**src/rtl/fetch_stage_pkg.sv**
```systemverilog
// Shared CPU types for the fetch stage: word/opcode/funct types, the fetch
// FSM encoding and the fetch constants.
package cpu_types_pkg;

  typedef logic [31:0] word_t;
  typedef logic [5:0]  opcode_t;
  typedef logic [5:0]  funct_t;

  typedef enum logic [1:0] {
    FETCH  = 2'd0,
    HOLD   = 2'd1,
    HALTED = 2'd2
  } fetch_state_t;

  localparam word_t WBYTES    = 32'd4;
  localparam word_t NOP_INSTR = 32'h0000_0000;

endpackage

```
**src/rtl/fetch_stage_if.sv**
```systemverilog
// Fetch stage bus: icache request/response, hazard unit controls and the
// IF/ID latch outputs. The master modport is the fetch stage's view.
// Optional FETCH_PERF_EN adds the fetch_cnt/stall_cnt performance counters.
interface fetch_stage_if;
  import cpu_types_pkg::*;

  logic    ihit;
  word_t   iload;
  logic    iREN;
  word_t   iaddr;
  logic    hazard;
  logic    branch;
  logic    jump;
  word_t   branch_target;
  word_t   jump_target;
  logic    mem_stall;
  logic    halt;
  word_t   ifid_instr;
  word_t   ifid_npc;
  logic    ifid_valid;
  opcode_t instrOp;
  funct_t  instrFunc;
  logic    halted;
`ifdef FETCH_PERF_EN
  word_t   fetch_cnt;
  word_t   stall_cnt;
`endif

  modport master (
    input  ihit, iload, hazard, branch, jump, branch_target, jump_target,
           mem_stall, halt,
`ifdef FETCH_PERF_EN
    output fetch_cnt, stall_cnt,
`endif
    output iREN, iaddr, ifid_instr, ifid_npc, ifid_valid, instrOp,
           instrFunc, halted
  );

  modport slave (
    output ihit, iload, hazard, branch, jump, branch_target, jump_target,
           mem_stall, halt,
`ifdef FETCH_PERF_EN
    input  fetch_cnt, stall_cnt,
`endif
    input  iREN, iaddr, ifid_instr, ifid_npc, ifid_valid, instrOp,
           instrFunc, halted
  );

endinterface

```
**src/rtl/fetch_stage_ifid_latch.sv**
```systemverilog
// IF/ID pipeline register. Load captures a real instruction, flush inserts
// a NOP bubble, neither holds the current contents.
module ifid_latch
  import cpu_types_pkg::*;
(
  input  logic  i_clk,
  input  logic  i_rst,
  input  logic  i_load,
  input  logic  i_flush,
  input  word_t i_instr,
  input  word_t i_npc,
  output word_t o_instr,
  output word_t o_npc,
  output logic  o_valid
);

  word_t r_instr;
  word_t r_npc;
  logic  r_valid;

  // Latch update: flush outranks load so a redirect always leaves a bubble
  always_ff @(posedge i_clk) begin
    if (i_rst || i_flush) begin
      r_instr <= NOP_INSTR;
      r_npc   <= '0;
      r_valid <= 1'b0;
    end else if (i_load) begin
      r_instr <= i_instr;
      r_npc   <= i_npc;
      r_valid <= 1'b1;
    end
  end

  assign o_instr = r_instr;
  assign o_npc   = r_npc;
  assign o_valid = r_valid;

endmodule

```
**src/rtl/fetch_stage.sv**
```systemverilog
// IF stage: owns the PC, the fetch FSM, the held-instruction buffer and the
// redirect mux; the IF/ID register lives in ifid_latch.
// Optional FETCH_PERF_EN adds saturating fetch/stall counters.
module fetch_stage
  import cpu_types_pkg::*;
#(
  parameter word_t PC_INIT = 32'h0000_0000
)(
  input logic           CLK,
  input logic           RST,
  fetch_stage_if.master bus
);

  fetch_state_t r_state;
  fetch_state_t w_next_state;
  word_t        r_pc;
  word_t        r_held_instr;
  word_t        r_held_npc;

  logic  w_stall;
  logic  w_redirect;
  word_t w_pc_plus4;
  word_t w_target;
  word_t w_pc_next;
  logic  w_latch_load;
  logic  w_latch_flush;
  word_t w_latch_instr;
  word_t w_latch_npc;
  logic  w_held_load;

  assign w_stall    = bus.hazard | bus.mem_stall;
  assign w_redirect = bus.jump | bus.branch;
  assign w_pc_plus4 = r_pc + WBYTES;
  assign w_target   = (bus.jump ? bus.jump_target : bus.branch_target) & ~32'd3;

  // State register
  always_ff @(posedge CLK) begin
    if (RST) r_state <= FETCH;
    else     r_state <= w_next_state;
  end

  // Next state: halt > stall > redirect > normal; only reset leaves HALTED
  always_comb begin
    w_next_state = r_state;
    case (r_state)
      HALTED:  w_next_state = HALTED;
      FETCH, HOLD: begin
        if (bus.halt && !bus.mem_stall)
          w_next_state = HALTED;
        else if (w_stall)
          w_next_state = (r_state == FETCH && bus.ihit) ? HOLD : r_state;
        else
          w_next_state = FETCH;
      end
      default: w_next_state = FETCH;
    endcase
  end

  // FSM outputs: the icache is only read while actively fetching
  always_comb begin
    bus.iREN = (r_state == FETCH);
  end

  // Datapath control: PC, IF/ID latch and held buffer steering
  always_comb begin
    w_pc_next     = r_pc;
    w_latch_load  = 1'b0;
    w_latch_flush = 1'b0;
    w_latch_instr = bus.iload;
    w_latch_npc   = w_pc_plus4;
    w_held_load   = 1'b0;
    if (r_state == HALTED || (bus.halt && !bus.mem_stall)) begin
      w_latch_flush = 1'b1;
    end else if (w_stall) begin
      w_held_load = (r_state == FETCH) && bus.ihit;
    end else if (w_redirect) begin
      w_pc_next     = w_target;
      w_latch_flush = 1'b1;
    end else if (r_state == HOLD) begin
      w_latch_load  = 1'b1;
      w_latch_instr = r_held_instr;
      w_latch_npc   = r_held_npc;
      w_pc_next     = r_held_npc;
    end else if (bus.ihit) begin
      w_latch_load = 1'b1;
      w_pc_next    = w_pc_plus4;
    end else begin
      w_latch_flush = 1'b1;
    end
  end

  // PC and held buffer; held contents are simply ignored after a redirect
  always_ff @(posedge CLK) begin
    if (RST) begin
      r_pc         <= PC_INIT;
      r_held_instr <= NOP_INSTR;
      r_held_npc   <= '0;
    end else begin
      r_pc <= w_pc_next;
      if (w_held_load) begin
        r_held_instr <= bus.iload;
        r_held_npc   <= w_pc_plus4;
      end
    end
  end

  ifid_latch u_ifid (
    .i_clk   (CLK),
    .i_rst   (RST),
    .i_load  (w_latch_load),
    .i_flush (w_latch_flush),
    .i_instr (w_latch_instr),
    .i_npc   (w_latch_npc),
    .o_instr (bus.ifid_instr),
    .o_npc   (bus.ifid_npc),
    .o_valid (bus.ifid_valid)
  );

  assign bus.iaddr     = r_pc;
  assign bus.instrOp   = bus.ifid_instr[31:26];
  assign bus.instrFunc = bus.ifid_instr[5:0];
  assign bus.halted    = (r_state == HALTED);

`ifdef FETCH_PERF_EN
  word_t r_fetch_cnt;
  word_t r_stall_cnt;

  // Saturating counters: valid IF/ID writes and stalled cycles outside HALTED
  always_ff @(posedge CLK) begin
    if (RST) begin
      r_fetch_cnt <= '0;
      r_stall_cnt <= '0;
    end else begin
      if (w_latch_load && r_fetch_cnt != 32'hFFFF_FFFF)
        r_fetch_cnt <= r_fetch_cnt + 32'd1;
      if (w_stall && r_state != HALTED && r_stall_cnt != 32'hFFFF_FFFF)
        r_stall_cnt <= r_stall_cnt + 32'd1;
    end
  end

  assign bus.fetch_cnt = r_fetch_cnt;
  assign bus.stall_cnt = r_stall_cnt;
`endif

endmodule

```
**src/flat_wrapper.sv**
```systemverilog
// flat-port wrapper written by rule: the top's interface ports become plain ports
module fetch_stage_flat import cpu_types_pkg::*;
#(
  parameter word_t PC_INIT = 32'h0000_0000
)
  (CLK, RST, bus_ihit, bus_iload, bus_hazard, bus_branch, bus_jump, bus_branch_target, bus_jump_target, bus_mem_stall, bus_halt, bus_iREN, bus_iaddr, bus_ifid_instr, bus_ifid_npc, bus_ifid_valid, bus_instrOp, bus_instrFunc, bus_halted);
  fetch_stage_if bus_i ();
  input logic CLK;
  input logic RST;
  input wire logic [$bits(bus_i.ihit)-1:0] bus_ihit;
  input wire logic [$bits(bus_i.iload)-1:0] bus_iload;
  input wire logic [$bits(bus_i.hazard)-1:0] bus_hazard;
  input wire logic [$bits(bus_i.branch)-1:0] bus_branch;
  input wire logic [$bits(bus_i.jump)-1:0] bus_jump;
  input wire logic [$bits(bus_i.branch_target)-1:0] bus_branch_target;
  input wire logic [$bits(bus_i.jump_target)-1:0] bus_jump_target;
  input wire logic [$bits(bus_i.mem_stall)-1:0] bus_mem_stall;
  input wire logic [$bits(bus_i.halt)-1:0] bus_halt;
  output wire logic [$bits(bus_i.iREN)-1:0] bus_iREN;
  output wire logic [$bits(bus_i.iaddr)-1:0] bus_iaddr;
  output wire logic [$bits(bus_i.ifid_instr)-1:0] bus_ifid_instr;
  output wire logic [$bits(bus_i.ifid_npc)-1:0] bus_ifid_npc;
  output wire logic [$bits(bus_i.ifid_valid)-1:0] bus_ifid_valid;
  output wire logic [$bits(bus_i.instrOp)-1:0] bus_instrOp;
  output wire logic [$bits(bus_i.instrFunc)-1:0] bus_instrFunc;
  output wire logic [$bits(bus_i.halted)-1:0] bus_halted;
  assign bus_i.ihit = bus_ihit;
  assign bus_i.iload = bus_iload;
  assign bus_i.hazard = bus_hazard;
  assign bus_i.branch = bus_branch;
  assign bus_i.jump = bus_jump;
  assign bus_i.branch_target = bus_branch_target;
  assign bus_i.jump_target = bus_jump_target;
  assign bus_i.mem_stall = bus_mem_stall;
  assign bus_i.halt = bus_halt;
  assign bus_iREN = bus_i.iREN;
  assign bus_iaddr = bus_i.iaddr;
  assign bus_ifid_instr = bus_i.ifid_instr;
  assign bus_ifid_npc = bus_i.ifid_npc;
  assign bus_ifid_valid = bus_i.ifid_valid;
  assign bus_instrOp = bus_i.instrOp;
  assign bus_instrFunc = bus_i.instrFunc;
  assign bus_halted = bus_i.halted;
  fetch_stage #(.PC_INIT(PC_INIT)) u_core (.CLK(CLK), .RST(RST), .bus(bus_i));
endmodule
```
**config.mk**
```make
export PLATFORM = ihp-sg13g2
export DESIGN_NAME = fetch_stage_flat
export DESIGN_NICKNAME = d
export VERILOG_FILES = /design/src/rtl/fetch_stage_pkg.sv /design/src/rtl/fetch_stage_if.sv /design/src/rtl/fetch_stage_ifid_latch.sv /design/src/rtl/fetch_stage.sv /design/src/flat_wrapper.sv
export SDC_FILE = /design/constraint.sdc
export NUM_CORES = 1
export LEC_CHECK = 0
export BUFFER_PORTS_ARGS = -buffer_cell sg13g2_buf_2
export CAP_MARGIN = 20
export CELL_PAD_IN_SITES_DETAIL_PLACEMENT = 1
export CELL_PAD_IN_SITES_GLOBAL_PLACEMENT = 1
export CORE_ASPECT_RATIO = 0.7
export CORE_MARGIN = 20
export CORE_UTILIZATION = 35
export CTS_BUF_LIST = sg13g2_buf_8
export CTS_CLUSTER_SIZE = 8
export DETAILED_ROUTE_END_ITERATION = 10
export HOLD_SLACK_MARGIN = 0.15
export PLACE_DENSITY_LB_ADDON = 0.1
export SLEW_MARGIN = 20
export SYNTH_ARGS = -nofsm -noshare
export SYNTH_HDL_FRONTEND = slang
export SYNTH_SLANG_ARGS = --single-unit
```
**constraint.sdc**
```tcl
create_clock -name CLK -period 2.3 [get_ports CLK]
set_input_delay 0.23 -clock CLK [delete_from_list [all_inputs] [get_ports CLK]]
set_output_delay 0.23 -clock CLK [all_outputs]
set_load 0.05 [all_outputs]
```
==> reports/metrics.csv <==
metric,value,unit
status,finished with violations,
violations,max-fanout violations,
clockRootBuffer,buf_8,
final_cell_count_no_fill,1509,
rsz0062_at_grt,false,
drv_cap,0,
cts_tree,built,
gp_congestion,0.576,
grt_pass1_vias,9162,
syn_to_final_growth,30.5,%
taps,0,
p_sw,0.00131,W
p_sw_frac,0.185,
post-dp-hpwl,35300,um
cpLargestDelayFamily,buffers and inverters,
drtIter0Drc,268,
syn_avg_cell_area,15.5,um^2
worstSetupEndpointType,register,
start_util,0.361,
cts_buffer_depth,3,
ys_types,33,
synth_top_area_frac,0.497,
dp.cells,1415,
max-slew-margin-rel,0.788,
cp_num_buf_inv,4,
yosys_warnings,1,
total_leakage_power,1440,nW
numCtsBuffers,49,
antenna_found_initial,0,
arrival,2.17,ns
register_area,0.00799,mm^2
hold_slack,0.176,ns
p_seq_frac,0.568,
netlist_top_cells_count,"163 x dfrbpq_1, 159 x nor2_1, 123 x nand2_1, 121 x a21oi_1, 82 x buf_1",
worst_pin_slew,0.531,ns
worstSkewPairLatency,0.31,ns
die_w,296,um
total_power,0.00706,W
multi_input_area,0.00701,mm^2
worstHoldPathType,in -> reg,
antenna_cells,0,
nNetsFinal,1612,
netlist_instances,1039,
synth_area,0.0161,mm^2
path_clk_slew,0.03,ns
p_clk_frac,0.349,
rows,46,
ys_top_cells_by_area,"dfrbpq_1 50%, nor2_1 7.2%, a21oi_1 6.8%",
start_kind,register,
cp_max_fo,8,
internal-power,0.00575,W
die_area,0.0649,mm^2
path_common_cell,buf_1,
first_pass_iters,4,
cts_resized,0,
path_cells,"nor2b_1, buf_1, buf_1, buf_1, nor2_1, o21ai_1, and4_1, a221oi_1, dlygate4sd3_1, a21oi_1",
critical-path-max-stage-delay,0.41,ns
p_per_area,337,mW/mm^2
final_core_util,0.471,
fillerInstances,3165,
grt_pass1_wl,66500,um
port-buffer-count,210,
post_drt_via_cell_ratio,5.50,
wl_metal2,23200,um
crit_required,2.49,ns
drive_gt1_frac,0.184,
rrSetupSlack,0.32,ns
period_share,0.861,
seq_area_frac_synth,0.497,
setup_tns,0,ns
post_drt_wl_per_cell,29.0,um
layout_min_cycle_time,1.98,ns
combPwrFrac,0.084,
drv_fanout,1,
yosysMostFrequentCell,dfrbpq_1,
synthFlopType,dfrbpq_1,
synth-seq-cells,163,
crit_slowest_cell,dlygate4sd3_1,
drt_drc_violations_left,0,
ctsHtreeMaxLevel,5,
die_h,219,um
cts.sinks,163,
fmax,505,MHz
grt_overflow,0,
vias,8302,
setup_violations,0,
drt-total-wl,43800,um
fin_skew,0.00921,ns
timing_worst_setup_path_type,reg -> reg,
antenna_left,0,
coreArea,0.0445,mm^2
finalMaxSlewViolations,0,
yosysTopAreaCell,dfrbpq_1,
pin_count,215,
grt_max_degree,17,
ir_worst_vdd,9780,uV
wl_metal3,20400,um
track_usage,0.0888,
final_hold_viol_count,0,
dr_wl_metal4,199,um
logic make-up (layout without fill, tap and decap cells):
logic type                after synthesis  in the layout  share of synthesized area
AOI/OAI and AO/OA                     238            238                      0.146
xor gates and xnor gates               29             29                     0.0262
buffers and inverters                 134            442                     0.0655
DFF                                   163            163                      0.497
muxes                                  37             37                     0.0418
other                                   1            163                   0.000452
and+or+nand+nor                       437            437                      0.223
layout make-up:
class,count,area share
Clock buffer,49,0.0551
Multi-Input combinational cell,741,0.335
Timing Repair Buffer,372,0.167
Clock inverter,3,0.000779
Sequential cell,163,0.381
Inverter,18,0.00467
Tie cell,163,0.0564
power by group through the flow:
stage / Clock (W) / Combinational, W / Sequential [W]
2_1_floorplan: 0 / 0.000304 / 0.00407
3_3_place_gp: 0 / 0.000537 / 0.00404
3_5_place_dp: 0 / 0.000543 / 0.00404
4_1_cts: 0.00250 / 0.000590 / 0.00401
5_1_grt: 0.00263 / 0.000658 / 0.00402
6_report: 0.00246 / 0.000591 / 0.00401
through the flow:
stage	setup slack [ns]	cell area (um^2)
final	0.320	21000
after global placement	0.522	19100
after CTS	0.276	20900
after detailed placement	0.489	19100
after global routing	0.112	21000
after floorplan	0.775	17200
worst paths after layout:
kind | start | end | cells after the start
worst max-delay path | u_core.r_state[0] | u_core.bus.iaddr[16] | 10
worst min-delay path | bus_branch_target[19] | u_core.bus.iaddr[19] | 3
worst max register to register | u_core.r_state[0] | u_core.bus.iaddr[16] | 10
worst min register to register | u_core.u_ifid.o_npc[24] | u_core.u_ifid.o_npc[24] | 2
state kept, by name, summed over array words and instances, names as in the netlist:
register	flops
u_core.u_ifid.o_valid	1
u_core.u_ifid.o_instr	32
u_core.r_state	2
u_core.u_ifid.o_npc	32
u_core.r_held_npc	32
u_core.bus.iaddr	32
u_core.r_held_instr	32
timing repair:
item                      in CTS  in global routing
hold buffers                  40                  2
setup buffers                  0                  0
hold endpoints to repair      36                  2
routing by layer:
layer | vias to the layer above | part of all wire | track usage
Metal1 | 4444 | - | -
Metal2 | 3796 | 0.53 | 0.209
Metal3 | 57 | 0.47 | 0.152
Metal4 | 5 | 0.0045 | 0.000134
Metal5 | - | 0.00087 | 0
worst min-delay path: cells and delay by family:
family,cells,cell delay [ns]
buffers and inverters,1,0.05
AO/OA/AOI/OAI,2,0.15
layout by cell type (no fill, tap or decap), types with 10 or more instances in the layout:
cell type	netlist	final
a21oi_1	121	121
a221oi_1	28	28
a22oi_1	12	12
and2_1	11	11
buf_1	82	107
buf_2	28	221
buf_8	2	50
dfrbpq_1	163	163
dlygate4sd3_1	0	42
inv_1	18	21
mux2_1	37	37
nand2_1	123	123
nand3_1	10	10
nand4_1	12	12
nor2_1	159	159
nor2b_1	11	11
nor3_1	72	72
nor4_1	11	11
o21ai_1	74	74
tiehi	1	163
xnor2_1	23	23
(Power assumes the default switching activity.)
